### config.mk
export PLATFORM = asap7
export DESIGN_NAME = next_queue_controller_flat
export DESIGN_NICKNAME = d
export VERILOG_FILES = /design/src/rtl/next_queue_controller_pkg.sv /design/src/rtl/next_queue_controller_if.sv /design/src/rtl/next_queue_controller_bag.sv /design/src/rtl/next_queue_controller.sv /design/src/flat_wrapper.sv
export SDC_FILE = /design/constraint.sdc
export NUM_CORES = 1
export LEC_CHECK = 0
export ABC_AREA = 1
export BUFFER_PORTS_ARGS = -buffer_cell BUFx2_ASAP7_75t_R
export CAP_MARGIN = 20
export CORE_MARGIN = 1
export CORE_UTILIZATION = 60
export CORNER = TC
export DETAILED_ROUTE_END_ITERATION = 10
export GPL_TIMING_DRIVEN = 0
export PLACE_DENSITY_LB_ADDON = 0.2
export SYNTH_ARGS = -nofsm -noshare
export SYNTH_HDL_FRONTEND = slang
export SYNTH_SLANG_ARGS = --single-unit
### constraint.sdc
# times in ps, capacitances in fF
create_clock -name clk -period 900 [get_ports clk]
set_input_delay 90 -clock clk [delete_from_list [all_inputs] [get_ports clk]]
set_output_delay 90 -clock clk [all_outputs]
set_load 1 [all_outputs]
### src/rtl/next_queue_controller_pkg.sv
// Shared types and constants for the next-piece queue: tile encoding, bag and LFSR constants,
// controller states and the bag-index to tile mapping.
package next_queue_controller_pkg;

    typedef enum logic [2:0] {
        BLANK  = 3'd0,
        TILE_I = 3'd1,
        TILE_O = 3'd2,
        TILE_T = 3'd3,
        TILE_J = 3'd4,
        TILE_L = 3'd5,
        TILE_S = 3'd6,
        TILE_Z = 3'd7
    } tile_type_t;

    typedef enum logic {
        ST_FILL,
        ST_READY
    } ctrl_state_t;

    localparam int         NEXT_PIECES_COUNT = 6;
    localparam logic [6:0] BAG_FULL          = 7'h7F;
    localparam logic [15:0] LFSR_MASK        = 16'hB400;

    // Bag slot order is I,O,T,J,L,S,Z; slot 7 does not exist and maps to BLANK.
    function automatic tile_type_t bag_idx_to_tile(input logic [2:0] idx);
        tile_type_t t;
        case (idx)
            3'd0:    t = TILE_I;
            3'd1:    t = TILE_O;
            3'd2:    t = TILE_T;
            3'd3:    t = TILE_J;
            3'd4:    t = TILE_L;
            3'd5:    t = TILE_S;
            3'd6:    t = TILE_Z;
            default: t = BLANK;
        endcase
        return t;
    endfunction

endpackage

### src/rtl/next_queue_controller_if.sv
// Handshake between the game FSM / next-panel driver (master) and the queue controller (slave).
interface next_queue_controller_if #(
    parameter int N = 6
);
    import next_queue_controller_pkg::*;

    logic       new_game;
    logic       piece_req;
    tile_type_t piece_out;
    logic       piece_valid;
    logic       queue_ready;
    tile_type_t pieces_queue [N];

    modport master (
        output new_game,
        output piece_req,
        input  piece_out,
        input  piece_valid,
        input  queue_ready,
        input  pieces_queue
    );

    modport slave (
        input  new_game,
        input  piece_req,
        output piece_out,
        output piece_valid,
        output queue_ready,
        output pieces_queue
    );

endinterface

### src/rtl/next_queue_controller_bag.sv
// 7-bag randomizer: free-running Galois LFSR picks a starting slot, the first remaining bag slot
// found scanning cyclically from there is the draw. The bag reloads as soon as it empties.
module next_queue_controller_bag
    import next_queue_controller_pkg::*;
#(
    parameter logic [15:0] LFSR_SEED = 16'hACE1
) (
    input  logic       clk,
    input  logic       rst_l,
    input  logic       draw_en,
    input  logic       clear,
    output tile_type_t draw
);

    logic [15:0] lfsr;
    logic [6:0]  bag;
    logic [6:0]  bag_cleared;
    logic [2:0]  start;
    logic [2:0]  chosen;
    logic [2:0]  cand;
    logic [3:0]  sum;
    logic        found;

    always_comb begin
        start       = (lfsr[2:0] == 3'd7) ? 3'd0 : lfsr[2:0];
        chosen      = 3'd0;
        found       = 1'b0;
        sum         = 4'd0;
        cand        = 3'd0;
        for (int k = 0; k < 7; k++) begin
            sum  = {1'b0, start} + 4'(k);
            cand = (sum >= 4'd7) ? 3'(sum - 4'd7) : sum[2:0];
            if (!found && bag[cand]) begin
                chosen = cand;
                found  = 1'b1;
            end
        end
        bag_cleared = bag & ~(7'b1 << chosen);
        draw        = bag_idx_to_tile(chosen);
    end

    // The LFSR keeps running through every state so the sequence depends on game timing.
    always_ff @(posedge clk or negedge rst_l) begin
        if (!rst_l) begin
            lfsr <= LFSR_SEED;
            bag  <= BAG_FULL;
        end else begin
            lfsr <= (lfsr >> 1) ^ (lfsr[0] ? LFSR_MASK : 16'h0000);
            if (clear) begin
                bag <= BAG_FULL;
            end else if (draw_en) begin
                bag <= (bag_cleared == 7'h00) ? BAG_FULL : bag_cleared;
            end
        end
    end

endmodule

### src/rtl/next_queue_controller.sv
// Upcoming-piece queue: fills from the bag after reset/new game, then pops one piece per request
// while shifting the queue and appending a fresh draw in the same cycle.
module next_queue_controller
    import next_queue_controller_pkg::*;
#(
    parameter int          NEXT_PIECES_COUNT = 6,
    parameter logic [15:0] LFSR_SEED         = 16'hACE1
) (
    input  logic                    clk,
    input  logic                    rst_l,
    next_queue_controller_if.slave  bus
);

    localparam int N  = NEXT_PIECES_COUNT;
    localparam int CW = (N > 1) ? $clog2(N) : 1;

    ctrl_state_t state;
    ctrl_state_t state_nxt;
    logic [CW-1:0] fill_cnt;
    logic          draw_en;
    logic          fill;
    logic          pop;
    tile_type_t    draw;
    tile_type_t    queue [N];
    tile_type_t    piece_out;
    logic          piece_valid;

    next_queue_controller_bag #(
        .LFSR_SEED (LFSR_SEED)
    ) u_bag (
        .clk     (clk),
        .rst_l   (rst_l),
        .draw_en (draw_en),
        .clear   (bus.new_game),
        .draw    (draw)
    );

    always_ff @(posedge clk or negedge rst_l) begin
        if (!rst_l) begin
            state <= ST_FILL;
        end else begin
            state <= state_nxt;
        end
    end

    // new_game overrides whatever the current state would do, including a pending pop.
    always_comb begin
        state_nxt = state;
        draw_en   = 1'b0;
        fill      = 1'b0;
        pop       = 1'b0;
        case (state)
            ST_FILL: begin
                fill    = 1'b1;
                draw_en = 1'b1;
                if (fill_cnt == CW'(N - 1)) begin
                    state_nxt = ST_READY;
                end
            end
            ST_READY: begin
                if (bus.piece_req) begin
                    pop     = 1'b1;
                    draw_en = 1'b1;
                end
            end
            default: state_nxt = ST_FILL;
        endcase
        if (bus.new_game) begin
            state_nxt = ST_FILL;
            draw_en   = 1'b0;
            fill      = 1'b0;
            pop       = 1'b0;
        end
    end

    always_ff @(posedge clk or negedge rst_l) begin
        if (!rst_l) begin
            fill_cnt    <= '0;
            piece_out   <= BLANK;
            piece_valid <= 1'b0;
            for (int k = 0; k < N; k++) begin
                queue[k] <= BLANK;
            end
        end else begin
            piece_valid <= pop;
            if (bus.new_game) begin
                fill_cnt <= '0;
                for (int k = 0; k < N; k++) begin
                    queue[k] <= BLANK;
                end
            end else if (fill) begin
                queue[fill_cnt] <= draw;
                fill_cnt        <= fill_cnt + 1'b1;
            end else if (pop) begin
                piece_out <= queue[0];
                for (int k = 0; k < N - 1; k++) begin
                    queue[k] <= queue[k + 1];
                end
                queue[N - 1] <= draw;
            end
        end
    end

    assign bus.piece_out    = piece_out;
    assign bus.piece_valid  = piece_valid;
    assign bus.queue_ready  = (state == ST_READY);
    assign bus.pieces_queue = queue;

endmodule
### src/flat_wrapper.sv
// flat-port wrapper written by rule: the top's interface ports become plain ports
module next_queue_controller_flat import next_queue_controller_pkg::*;
#(
    parameter int          NEXT_PIECES_COUNT = 6,
    parameter logic [15:0] LFSR_SEED         = 16'hACE1
)
  (clk, rst_l, bus_new_game, bus_piece_req, bus_piece_out, bus_piece_valid, bus_queue_ready, bus_pieces_queue);
  next_queue_controller_if bus_i ();
  input  logic clk;
  input  logic rst_l;
  input wire logic [$bits(bus_i.new_game)-1:0] bus_new_game;
  input wire logic [$bits(bus_i.piece_req)-1:0] bus_piece_req;
  output wire logic [$bits(bus_i.piece_out)-1:0] bus_piece_out;
  output wire logic [$bits(bus_i.piece_valid)-1:0] bus_piece_valid;
  output wire logic [$bits(bus_i.queue_ready)-1:0] bus_queue_ready;
  output wire logic [$bits(bus_i.pieces_queue)-1:0] bus_pieces_queue;
  assign bus_i.new_game = bus_new_game;
  assign bus_i.piece_req = bus_piece_req;
  assign bus_piece_out = bus_i.piece_out;
  assign bus_piece_valid = bus_i.piece_valid;
  assign bus_queue_ready = bus_i.queue_ready;
  assign bus_pieces_queue = {>>{bus_i.pieces_queue}};
  next_queue_controller #(.NEXT_PIECES_COUNT(NEXT_PIECES_COUNT), .LFSR_SEED(LFSR_SEED)) u_core (.clk(clk), .rst_l(rst_l), .bus(bus_i));
endmodule
==> reports/results.ini, run 1 <==
[status]
status=finished, final reports clean

[worst_setup_path]
r2r_end=u_core.u_bag.bag[3]
worstRegToRegCells=19
path_class=reg2reg
worstPathArrival_ps=608
critPathLaunch=u_core.u_bag.lfsr[1]
startpoint_type=flop
r2r_setup_slack_ps=328
endpoint_kind=flop
reg2reg_from=u_core.u_bag.lfsr[1]
required_ps=936
crit_end=u_core.u_bag.bag[3]
crit_fanout=10

[logic_synthesis]
synthAdderAreaFrac_pct=0
synth_compound_area_share_pct=27.5
yosysUniqueCellTypes=33
synthXorXnorAreaFrac_pct=1.00
postSynthAreaPerCell_um2=0.122
ys_ff_latch=49
netlist_instances=526
synth_ff_type=DFFASRHQNx1
synth_comb_area_leader=simple AND/OR/NAND/NOR gates
synth_warnings=1
yosys.area_share.simple_pct=31.6
synthArstFlopShare_pct=100
syn_area_um2=64.0
synth-seq-area-share_pct=29.0

[die]
die_w_um=12.3
ios=27
coreArea_um2=102
dieArea_um2=152
rows=37
start_util_pct=62.4
die_h_um=12.3

[timing]
fin_crit_ps=572
whs_ps=40.3
period_share_pct=63.6
fin_setup_tns_ps=0
setup_violations=0
hold_viol=0
fmax_mhz=1750
relSlewSlack_pct=20.9
fin_skew_ps=6.82
rsz0062_at_grt=no
maxSlewViolCount=0
worstMarginPinSlew_ps=253

[job]
max-cap-violations=0

[clock_network]
root_buffer=BUFx2
numCtsBuffers=5
cts_buffer_depth=2
cts_setup_buffers=0
cts_resized=0
cts_tree=built
hold_buffers=0
cts.sinks=49
clk_pin_slew_ps=44
clock_latency_ps=57
htreeDepth=2

[detailed_routing]
vias_per_cell=6.83
initialDrtViolationCount=93
wl_m3_um=606
m2Wirelength_um=485
vias=4648
detail-route-antenna-nets=0
drc=0
routed_wl_um=1260
routedWlPerCell_um=1.84
dr_wl_m4_um=144
drtPass1Iterations=4

[grt]
grt_pass1_vias=4253
grt_pass1_wl_um=2070
groute.usage.overall_pct=10.4
grt_max_degree=50
grt_overflow=0

[place]
place_area_um2=70.1
dp_hpwl_um=1010
port_buffers=26
gp_congestion=0.599

[cells_and_area]
drive_gt1_share_pct=18.8
area_delta_synth_final_pct=10.5
layout.nets=611
final_cell_area_um2=70.7
final_cell_mix=INVx1, NOR2x1, OAI21x1, NAND2x1
n_antenna_cell=0
final_common_cell=INVx1
fin_util_pct=69.0

[min_path]
hold_class=reg2reg

[power]
p_leak_uw=0.0608
power.density_nw_per_um2=1670
ir_worst_vdd_mv=1.06

[through the flow]
step / worst slack [ps] / power, uW / instances
6_report: 328 / 118 / 681
3_3_place_gp: 349 / 91.1 / 674
4_1_cts: 334 / 119 / 681
2_1_floorplan: 390 / 82.7 / 574
3_5_place_dp: 338 / 91.7 / 674
5_1_grt: 308 / 123 / 681
[worst min path at each step]
stage	startpoint	to	slack [ps]	depth (start not counted)
floorplan	u_core.u_bag.lfsr[12]	u_core.u_bag.lfsr[11]	47	1
global placement	u_core.u_bag.lfsr[6]	u_core.u_bag.lfsr[5]	48	1
detailed placement	u_core.u_bag.lfsr[9]	u_core.u_bag.lfsr[8]	47	1
CTS	u_core.u_bag.lfsr[9]	u_core.u_bag.lfsr[8]	41	1
global route	u_core.u_bag.lfsr[9]	u_core.u_bag.lfsr[8]	41	1
finish	u_core.u_bag.lfsr[9]	u_core.u_bag.lfsr[8]	40	1
[cell usage after synthesis, types with 3 or more instances]
| cell type | count | area (um2) |
|---|---|---|
| BUFx2 | 9 | 0.656 |
| AO32x1 | 5 | 0.583 |
| AOI21x1 | 41 | 4.78 |
| OAI21x1 | 58 | 6.77 |
| NAND3x1 | 8 | 1.28 |
| BUFx6f | 3 | 0.437 |
| INVx2 | 5 | 0.292 |
| NAND2x2 | 5 | 0.729 |
| AND2x2 | 20 | 1.75 |
| AO22x1 | 3 | 0.394 |
| NAND2x1 | 54 | 4.72 |
| NOR3x1 | 12 | 1.92 |
| INVx1 | 89 | 3.89 |
| NOR2x2 | 7 | 1.02 |
| XOR2x2 | 4 | 0.642 |
| NAND3x2 | 3 | 0.875 |
| OA21x2 | 11 | 1.12 |
| AND3x1 | 16 | 1.40 |
| OR3x1 | 6 | 0.525 |
| BUFx12f | 3 | 0.787 |
| DFFASRHQNx1 | 49 | 18.6 |
| NOR2x1 | 61 | 5.34 |
| OAI22x1 | 3 | 0.437 |
| AO21x1 | 37 | 3.24 |
[worst max-delay path, cell delays in order, from the launching register on]
cell	delay, ps
DFFASRHQNx1	68
BUFx6f	27
BUFx12f	22
OAI21x1	31
OAI21x1	53
NOR2x1	24
OAI21x1	17
NAND2x1	18
AOI21x1	34
NAND3x2	40
NOR2x2	19
NAND2x1	15
NAND2x1	13
NOR3x1	33
NAND2x2	29
OAI21x1	23
NAND2x1	13
NOR2x1	12
AOI21x1	29
OAI21x1	20
[layer usage]
layer | GRT usage (%) | vias to the layer above | share of wire, %
M5 | 1.12 | 0 | 1.6
M1 | - | 1794 | -
M4 | 2.59 | 26 | 11
M2 | 26.4 | 2520 | 39
M7 | 0 | - | 0
M6 | 0 | 0 | 0
M3 | 20.7 | 308 | 48
[layout make-up]
type | count | area [um2]
Multi-Input combinational cell | 359 | 38.5
Fill cell | 551 | 31.8
Sequential cell | 49 | 18.6
Inverter | 98 | 4.58
Buffer | 19 | 2.29
Tap cell | 74 | 2.16
Tie cell | 49 | 2.14
Timing Repair Buffer | 26 | 1.90
Clock buffer | 5 | 0.365
Clock inverter | 2 | 0.190
[report_power, final]
group          switching (uW)  total (uW)  internal [uW]
sequential               1.71        46.7           45.0
combinational            28.5        43.5           14.9
clock                    20.8        27.8           7.04
[registers in the layout (all words and copies together), names as in the netlist]
| register | cells |
|---|---|
| u_core.bus.queue_ready | 1 |
| u_core.bus.pieces_queue | 18 |
| u_core.fill_cnt | 3 |
| u_core.u_bag.lfsr | 16 |
| u_core.bus.piece_out | 3 |
| u_core.bus.piece_valid | 1 |
| u_core.u_bag.bag | 7 |
[cells by family (layout without fill, tap and decap cells)]
| group | after synthesis | in the layout |
|---|---|---|
| simple gates | 195 | 195 |
| xor+xnor | 4 | 4 |
| flops | 49 | 49 |
| buf+inv | 117 | 150 |
| other cells | 1 | 49 |
| compound gates | 160 | 160 |
(Power assumes the default switching activity.)
==> run 2, diff against run 1 <==
Clock period 900 ps to 585 ps, I/O delays scaled along.
==> run 2 against run 1 <==
Against the previous run:
- non-clock buffer count increased by 8
- worst hold slack lost 16 ps
- count of clock-buffer cells in the layout unchanged
- via count increased by 0.93%
- clock skew is 0.36 ps higher
- fmax is 1.9% higher
- sequential power grew 54%
- clock power rose by 55%
- global-route usage unchanged
- utilization increased by 0.74 points
- critical path type unchanged
- largest cell class unchanged
==> reports/results.ini, run 2 (synthesis gave the netlist of run 1 again) <==
[cells_and_area]
final_common_cell=INVx1  ; unchanged
largest_reg_flops=18  ; unchanged
nFillCells=549  ; was 551
drive_gt1_share_pct=19.8  ; was 18.8%
area_delta_synth_final_pct=11.7  ; was 10.5%
final_cell_mix=INVx1, NOR2x1, OAI21x1, NAND2x1  ; unchanged
n_antenna_cell=0  ; unchanged
fin_util_pct=69.7  ; was 69.0%
layout.nets=619  ; was 611
seq_area_um2=18.6  ; unchanged
multi_input_area_um2=38.5  ; unchanged

[worst_setup_path]
r2r_setup_slack_ps=23  ; was 328 ps
worstPathArrival_ps=598  ; was 608 ps
r2r_end=u_core.u_bag.bag[3]  ; unchanged
endpoint_kind=flop  ; unchanged
path_class=reg2reg  ; unchanged
crit_path_cell_trace=BUFx6f -> BUFx12f -> OAI21x1 -> NAND2x2 -> INVx3 -> OAI21x1 -> INVx1 -> AOI21x1 -> AOI21x1 -> NOR3x2 -> NAND3x1 -> NOR2x1 -> NOR3x1 -> NAND2x2 -> OAI21x1 -> NAND2x1 -> NOR2x1 -> AOI21x1 -> OAI21x1  ; was BUFx6f -> BUFx12f -> OAI21x1 -> OAI21x1 -> NOR2x1 -> OAI21x1 -> NAND2x1 -> AOI21x1 -> NAND3x2 -> NOR2x2 -> NAND2x1 -> NAND2x1 -> NOR3x1 -> NAND2x2 -> OAI21x1 -> NAND2x1 -> NOR2x1 -> AOI21x1 -> OAI21x1
required_ps=621  ; was 936 ps
startpoint_type=flop  ; unchanged
crit_fanout=10  ; unchanged
worstRegToRegCells=19  ; unchanged
cpLargestDelayFamily=simple AND/OR/NAND/NOR gates  ; unchanged
critPathMaxStageDelay_ps=69  ; was 68 ps
reg2reg_from=u_core.u_bag.lfsr[1]  ; unchanged
cp_common_cell=OAI21x1  ; unchanged
path_buf_inv=4  ; was 2
crit_slowest_cell=DFFASRHQNx1  ; unchanged

[timing]
fin_skew_ps=7.18  ; was 6.82 ps
relSlewSlack_pct=19.6  ; was 20.9%
period_share_pct=96.0  ; was 63.6%
fmax_mhz=1780  ; was 1750 MHz
whs_ps=24.7  ; was 40.3 ps
setup_violations=0  ; unchanged
setup_ws_ps=23.3  ; was 328 ps
fin_crit_ps=562  ; was 572 ps
rsz0062_at_grt=no  ; unchanged
fin_setup_tns_ps=0  ; unchanged
maxSlewViolCount=0  ; unchanged
hold_viol=0  ; unchanged
worstMarginPinSlew_ps=257  ; was 253 ps

[detailed_routing]
detail-route-antenna-nets=0  ; unchanged
routedWlPerCell_um=1.82  ; was 1.84 um
drtPass1Iterations=4  ; unchanged
drc=0  ; unchanged
vias_per_cell=6.81  ; was 6.83
initialDrtViolationCount=86  ; was 93
routed_wl_um=1260  ; unchanged
vias=4691  ; was 4,648

[clock_network]
numCtsBuffers=5  ; unchanged
cts_buffer_depth=2  ; unchanged
cts.sinks=49  ; unchanged
clk_pin_slew_ps=46  ; was 44 ps
cts_resized=0  ; unchanged
htreeDepth=2  ; unchanged
cts_setup_buffers=0  ; unchanged
cts_tree=built  ; unchanged
root_buffer=BUFx2  ; unchanged
hold_buffers=0  ; unchanged
clock_latency_ps=58  ; was 57 ps

[grt]
grt_max_degree=50  ; unchanged
grt_pass1_vias=4253  ; unchanged
groute.usage.overall_pct=10.4  ; unchanged
grt_overflow=0  ; unchanged
grt_pass1_wl_um=2070  ; unchanged

[job]
max-cap-violations=0  ; unchanged

[die]
die_w_um=12.3  ; unchanged
dieArea_um2=152  ; unchanged
rows=37  ; unchanged
die_h_um=12.3  ; unchanged
start_util_pct=62.4  ; unchanged
coreArea_um2=102  ; unchanged
ios=27  ; unchanged

[power]
p_int_uw=103  ; was 67.0 uW
pwr-share-seq_pct=39.5  ; was 39.6%
ir_worst_vdd_mv=1.64  ; was 1.06 mV
swShare_pct=43.4  ; was 43.2%
switchingPower_uw=79.0  ; was 51.0 uW
combPwrFrac_pct=36.8  ; was 36.9%
clkPwrFrac_pct=23.7  ; was 23.6%
power.density_nw_per_um2=2550  ; was 1670 nW/um2
power.total_uw=182  ; was 118 uW
p_leak_uw=0.0627  ; was 0.0608 uW

[min_path]
hold_class=in2reg  ; was reg2reg
min_path_cells=2  ; was 1
min_to=u_core.bus.piece_valid  ; was u_core.u_bag.lfsr[8]
worstHoldStart=bus_piece_req  ; was u_core.u_bag.lfsr[9]

[place]
port_buffers=26  ; unchanged
dpl_worst_slack_ps=22.8  ; was 338 ps
dp_hpwl_um=1010  ; unchanged
gp_congestion=0.599  ; unchanged

[status]
status=finished, final reports clean  ; unchanged

run 2: cell types whose count changed in the layout (fill, tap and decap cells not counted), sizes merged:
cell  before  now
BUF       50   58
run 2: power groups by stage:
stage               Sequential [uW]  Combinational [uW]  Clock [uW]
global route                   72.2                70.4        46.7
finish                         71.9                67.0        43.2
floorplan                      74.0                53.2           0
CTS                            71.9                66.8        44.0
global placement               74.3                65.8           0
detailed placement             74.5                66.6           0
run 2: metrics by stage:
stage / std cells / area [um2]
after floorplan: 574 / 66.1
after global placement: 674 / 70.1
after detailed placement: 674 / 70.1
after CTS: 681 / 70.7
after global routing: 689 / 71.4
final: 689 / 71.4
run 2: per-layer routing:
layer	global-route usage, %	vias to the layer above	wire, um
M1	-	1810	-
M2	26.4	2537	473
M3	20.7	316	612
M4	2.59	28	151
M5	1.12	0	20
M6	0	0	0
M7	0	-	0
run 2: area by class of cell:
| type | count | area share [%] |
|---|---|---|
| inverters | 98 | 6.41 |
| multi-input cells | 359 | 53.9 |
| well taps | 74 | 3.02 |
| repair buffers | 34 | 3.71 |
| clock inverters | 2 | 0.265 |
| tie cells | 49 | 3.00 |
| flip-flops and latches | 49 | 26.0 |
| clock buffers | 5 | 0.510 |
| plain buffers | 19 | 3.20 |
run 2: how the worst max path moves through the flow:
stage	to	depth (start not counted)	startpoint	slack (ps)
after floorplan	u_core.u_bag.bag[0]	19	u_core.u_bag.lfsr[0]	75
after global placement	u_core.u_bag.bag[1]	19	u_core.u_bag.lfsr[1]	34
after detailed placement	u_core.u_bag.bag[2]	19	u_core.u_bag.lfsr[1]	23
after CTS	u_core.u_bag.bag[3]	19	u_core.u_bag.lfsr[1]	19
after global routing	u_core.u_bag.bag[3]	19	u_core.u_bag.lfsr[1]	3
final	u_core.u_bag.bag[3]	19	u_core.u_bag.lfsr[1]	23
==> run 3, diff against run 2 <==
Settings changed: GPL_TIMING_DRIVEN 0 to not set.
==> run 3 against run 2 <==
Against the previous run:
- critical path type unchanged
- critical path depth is 1 higher
- utilization rose by 0.50 points
- clock power is 17% higher
- global-route usage fell by 0.16 points
- final area increased by 0.71%
- highest routed layer unchanged
- cell count grew 0.58%
==> reports/results.ini, run 3 (synthesis gave the netlist of run 1 again) <==
[worst_setup_path]
critPathMaxStageDelay_ps=84  ; was 69 ps
cp_common_cell=OAI21x1  ; unchanged
startpoint_type=flop  ; unchanged
crit_fanout=11  ; was 10
cpLargestDelayFamily=simple AND/OR/NAND/NOR gates  ; unchanged
path_class=reg2reg  ; unchanged
endpoint_kind=flop  ; unchanged
crit_slowest_cell=DFFASRHQNx1  ; unchanged
required_ps=623  ; was 621 ps
worstPathArrival_ps=602  ; was 598 ps
path_buf_inv=4  ; unchanged
crit_path_cell_trace=INVx5 -> BUFx4f -> NAND2x2 -> OAI21x1 -> BUFx3 -> NAND2x1 -> AOI21x1 -> NOR2x1 -> OAI21x1 -> NOR3x2 -> NAND3x2 -> NOR2x1 -> NOR3x1 -> NAND2x2 -> OAI21x1 -> NAND2x1 -> NOR2x1 -> AOI21x1 -> BUFx6f -> OAI21x1  ; was BUFx6f -> BUFx12f -> OAI21x1 -> NAND2x2 -> INVx3 -> OAI21x1 -> INVx1 -> AOI21x1 -> AOI21x1 -> NOR3x2 -> NAND3x1 -> NOR2x1 -> NOR3x1 -> NAND2x2 -> OAI21x1 -> NAND2x1 -> NOR2x1 -> AOI21x1 -> OAI21x1

[timing]
fin_crit_ps=564  ; was 562 ps
hold_viol=0  ; unchanged
setup_ws_ps=21.3  ; was 23.3 ps
relSlewSlack_pct=63.8  ; was 19.6%
fin_setup_tns_ps=0  ; unchanged
fmax_mhz=1770  ; was 1780 MHz
period_share_pct=96.4  ; was 96.0%
worstMarginPinSlew_ps=116  ; was 257 ps
maxSlewViolCount=0  ; unchanged
setup_violations=0  ; unchanged
fin_skew_ps=7.62  ; was 7.18 ps
rsz0062_at_grt=no  ; unchanged

[min_path]
hold_class=in2async  ; was in2reg

[clock_network]
cts.sinks=49  ; unchanged
clk_pin_slew_ps=48  ; was 46 ps
htreeDepth=2  ; unchanged
hold_buffers=0  ; unchanged
root_buffer=BUFx2  ; unchanged
clock_latency_ps=59  ; was 58 ps
cts_buffer_depth=2  ; unchanged
numCtsBuffers=5  ; unchanged
cts_tree=built  ; unchanged

[detailed_routing]
detail-route-antenna-nets=0  ; unchanged
m2Wirelength_um=483  ; was 473 um
vias_per_cell=6.78  ; was 6.81
routed_wl_um=1260  ; about the same
drtPass1Iterations=4  ; unchanged
initialDrtViolationCount=78  ; was 86
wl_m3_um=622  ; was 612 um
drc=0  ; unchanged
vias=4702  ; was 4,691
routedWlPerCell_um=1.81  ; was 1.82 um
dr_wl_m4_um=141  ; was 151 um

[cells_and_area]
n_antenna_cell=0  ; unchanged
final_cell_mix=INVx1, NOR2x1, OAI21x1, NAND2x1  ; unchanged
largest_reg_flops=18  ; unchanged
fin_util_pct=70.2  ; was 69.7%
fin_cells=693  ; was 689
final_cell_area_um2=72.0  ; was 71.4 um2
final_common_cell=INVx1  ; unchanged
area_delta_synth_final_pct=12.5  ; was 11.7%
drive_gt1_share_pct=20.7  ; was 19.8%
layout.nets=622  ; was 619

[die]
dieArea_um2=152  ; unchanged
ios=27  ; unchanged
die_w_um=12.3  ; unchanged
coreArea_um2=102  ; unchanged
start_util_pct=62.4  ; unchanged
rows=37  ; unchanged
die_h_um=12.3  ; unchanged

[place]
placed_cells=670  ; was 674
dpl_worst_slack_ps=16.9  ; was 22.8 ps
dp_hpwl_um=1020  ; was 1010 um
place_area_um2=69.2  ; was 70.1 um2
gp_congestion=0.604  ; was 0.599
port_buffers=26  ; unchanged

[grt]
grt_pass1_vias=4096  ; was 4,253
groute.usage.overall_pct=10.2  ; was 10.4%
grt_max_degree=27  ; was 50
grt_overflow=0  ; unchanged
grt_pass1_wl_um=2010  ; was 2070 um

[power]
power.density_nw_per_um2=2650  ; was 2550 nW/um2
p_leak_uw=0.0623  ; was 0.0627 uW
ir_worst_vdd_mv=1.60  ; was 1.64 mV

[status]
status=finished, final reports clean  ; unchanged

[job]
max-cap-violations=0  ; unchanged

## run 3: changes by cell type in the layout (fill, tap and decap cells not counted), sizes merged
| cell | change |
|---|---|
| BUF | +4 |
| INV | -1 |
| CKINVDC | +1 |
## run 3: area by class of cell
cell class / count / area, um2
Fill cell: 567 / 30.5
Clock buffer: 6 / 0.539
Clock inverter: 2 / 0.408
Multi-Input combinational cell: 359 / 38.7
Timing Repair Buffer: 56 / 4.87
Tap cell: 74 / 2.16
Inverter: 98 / 4.58
Sequential cell: 49 / 18.6
Tie cell: 49 / 2.14
## run 3: where the power goes
group | internal (uW) | switching (uW)
Combinational | 24.3 | 43.1
Clock | 16.7 | 33.7
Sequential | 69.2 | 3.70
Total | 110 | 80.5
## run 3: per-stage QoR
step / power (uW) / hold WS (ps)
5_1_grt: 198 / 7.24
6_report: 191 / 6.01
4_1_cts: 190 / 9.19
3_3_place_gp: 141 / 47.4
2_1_floorplan: 127 / 31.8
3_5_place_dp: 141 / 47.5
## run 3: worst register-to-register path: cells and delay by family, from the launching register on
family / cells / stage delay (ps)
DFF: 1 / 84
AOI/OAI and AO/OA: 6 / 131
and+or+nand+nor: 10 / 231
buffers and inverters: 4 / 99
## run 3: layer usage
| metal | up-vias | GRT usage, % | share of wire (%) |
|---|---|---|---|
| M7 | - | 0 | 0 |
| M6 | 0 | 0 | 0 |
| M5 | 0 | 1.09 | 0.80 |
| M4 | 23 | 1.53 | 11 |
| M3 | 311 | 20.6 | 49 |
| M2 | 2553 | 26.7 | 38 |
| M1 | 1815 | - | - |
## run 3: path summary, 6_finish.rpt
| kind | from | end | slack [ps] | cells past startpoint |
|---|---|---|---|---|
| worst max-delay path | u_core.u_bag.lfsr[0] | u_core.u_bag.bag[1] | 21 | 20 |
| worst min-delay path | rst_l | u_core.bus.piece_out[1] | 6 | 1 |
| worst max register to register | u_core.u_bag.lfsr[0] | u_core.u_bag.bag[1] | 21 | 20 |
| worst min register to register | u_core.u_bag.lfsr[8] | u_core.u_bag.lfsr[7] | 39 | 1 |
| max in group asynchronous | rst_l | u_core.u_bag.lfsr[11] | 443 | 2 |
| min in group clk | bus_piece_req | u_core.bus.piece_valid | 24 | 2 |
## run 3: repair_timing
item	in CTS	in global routing
setup endpoints to repair	0	8
setup buffers	0	15
gates resized for setup	0	6
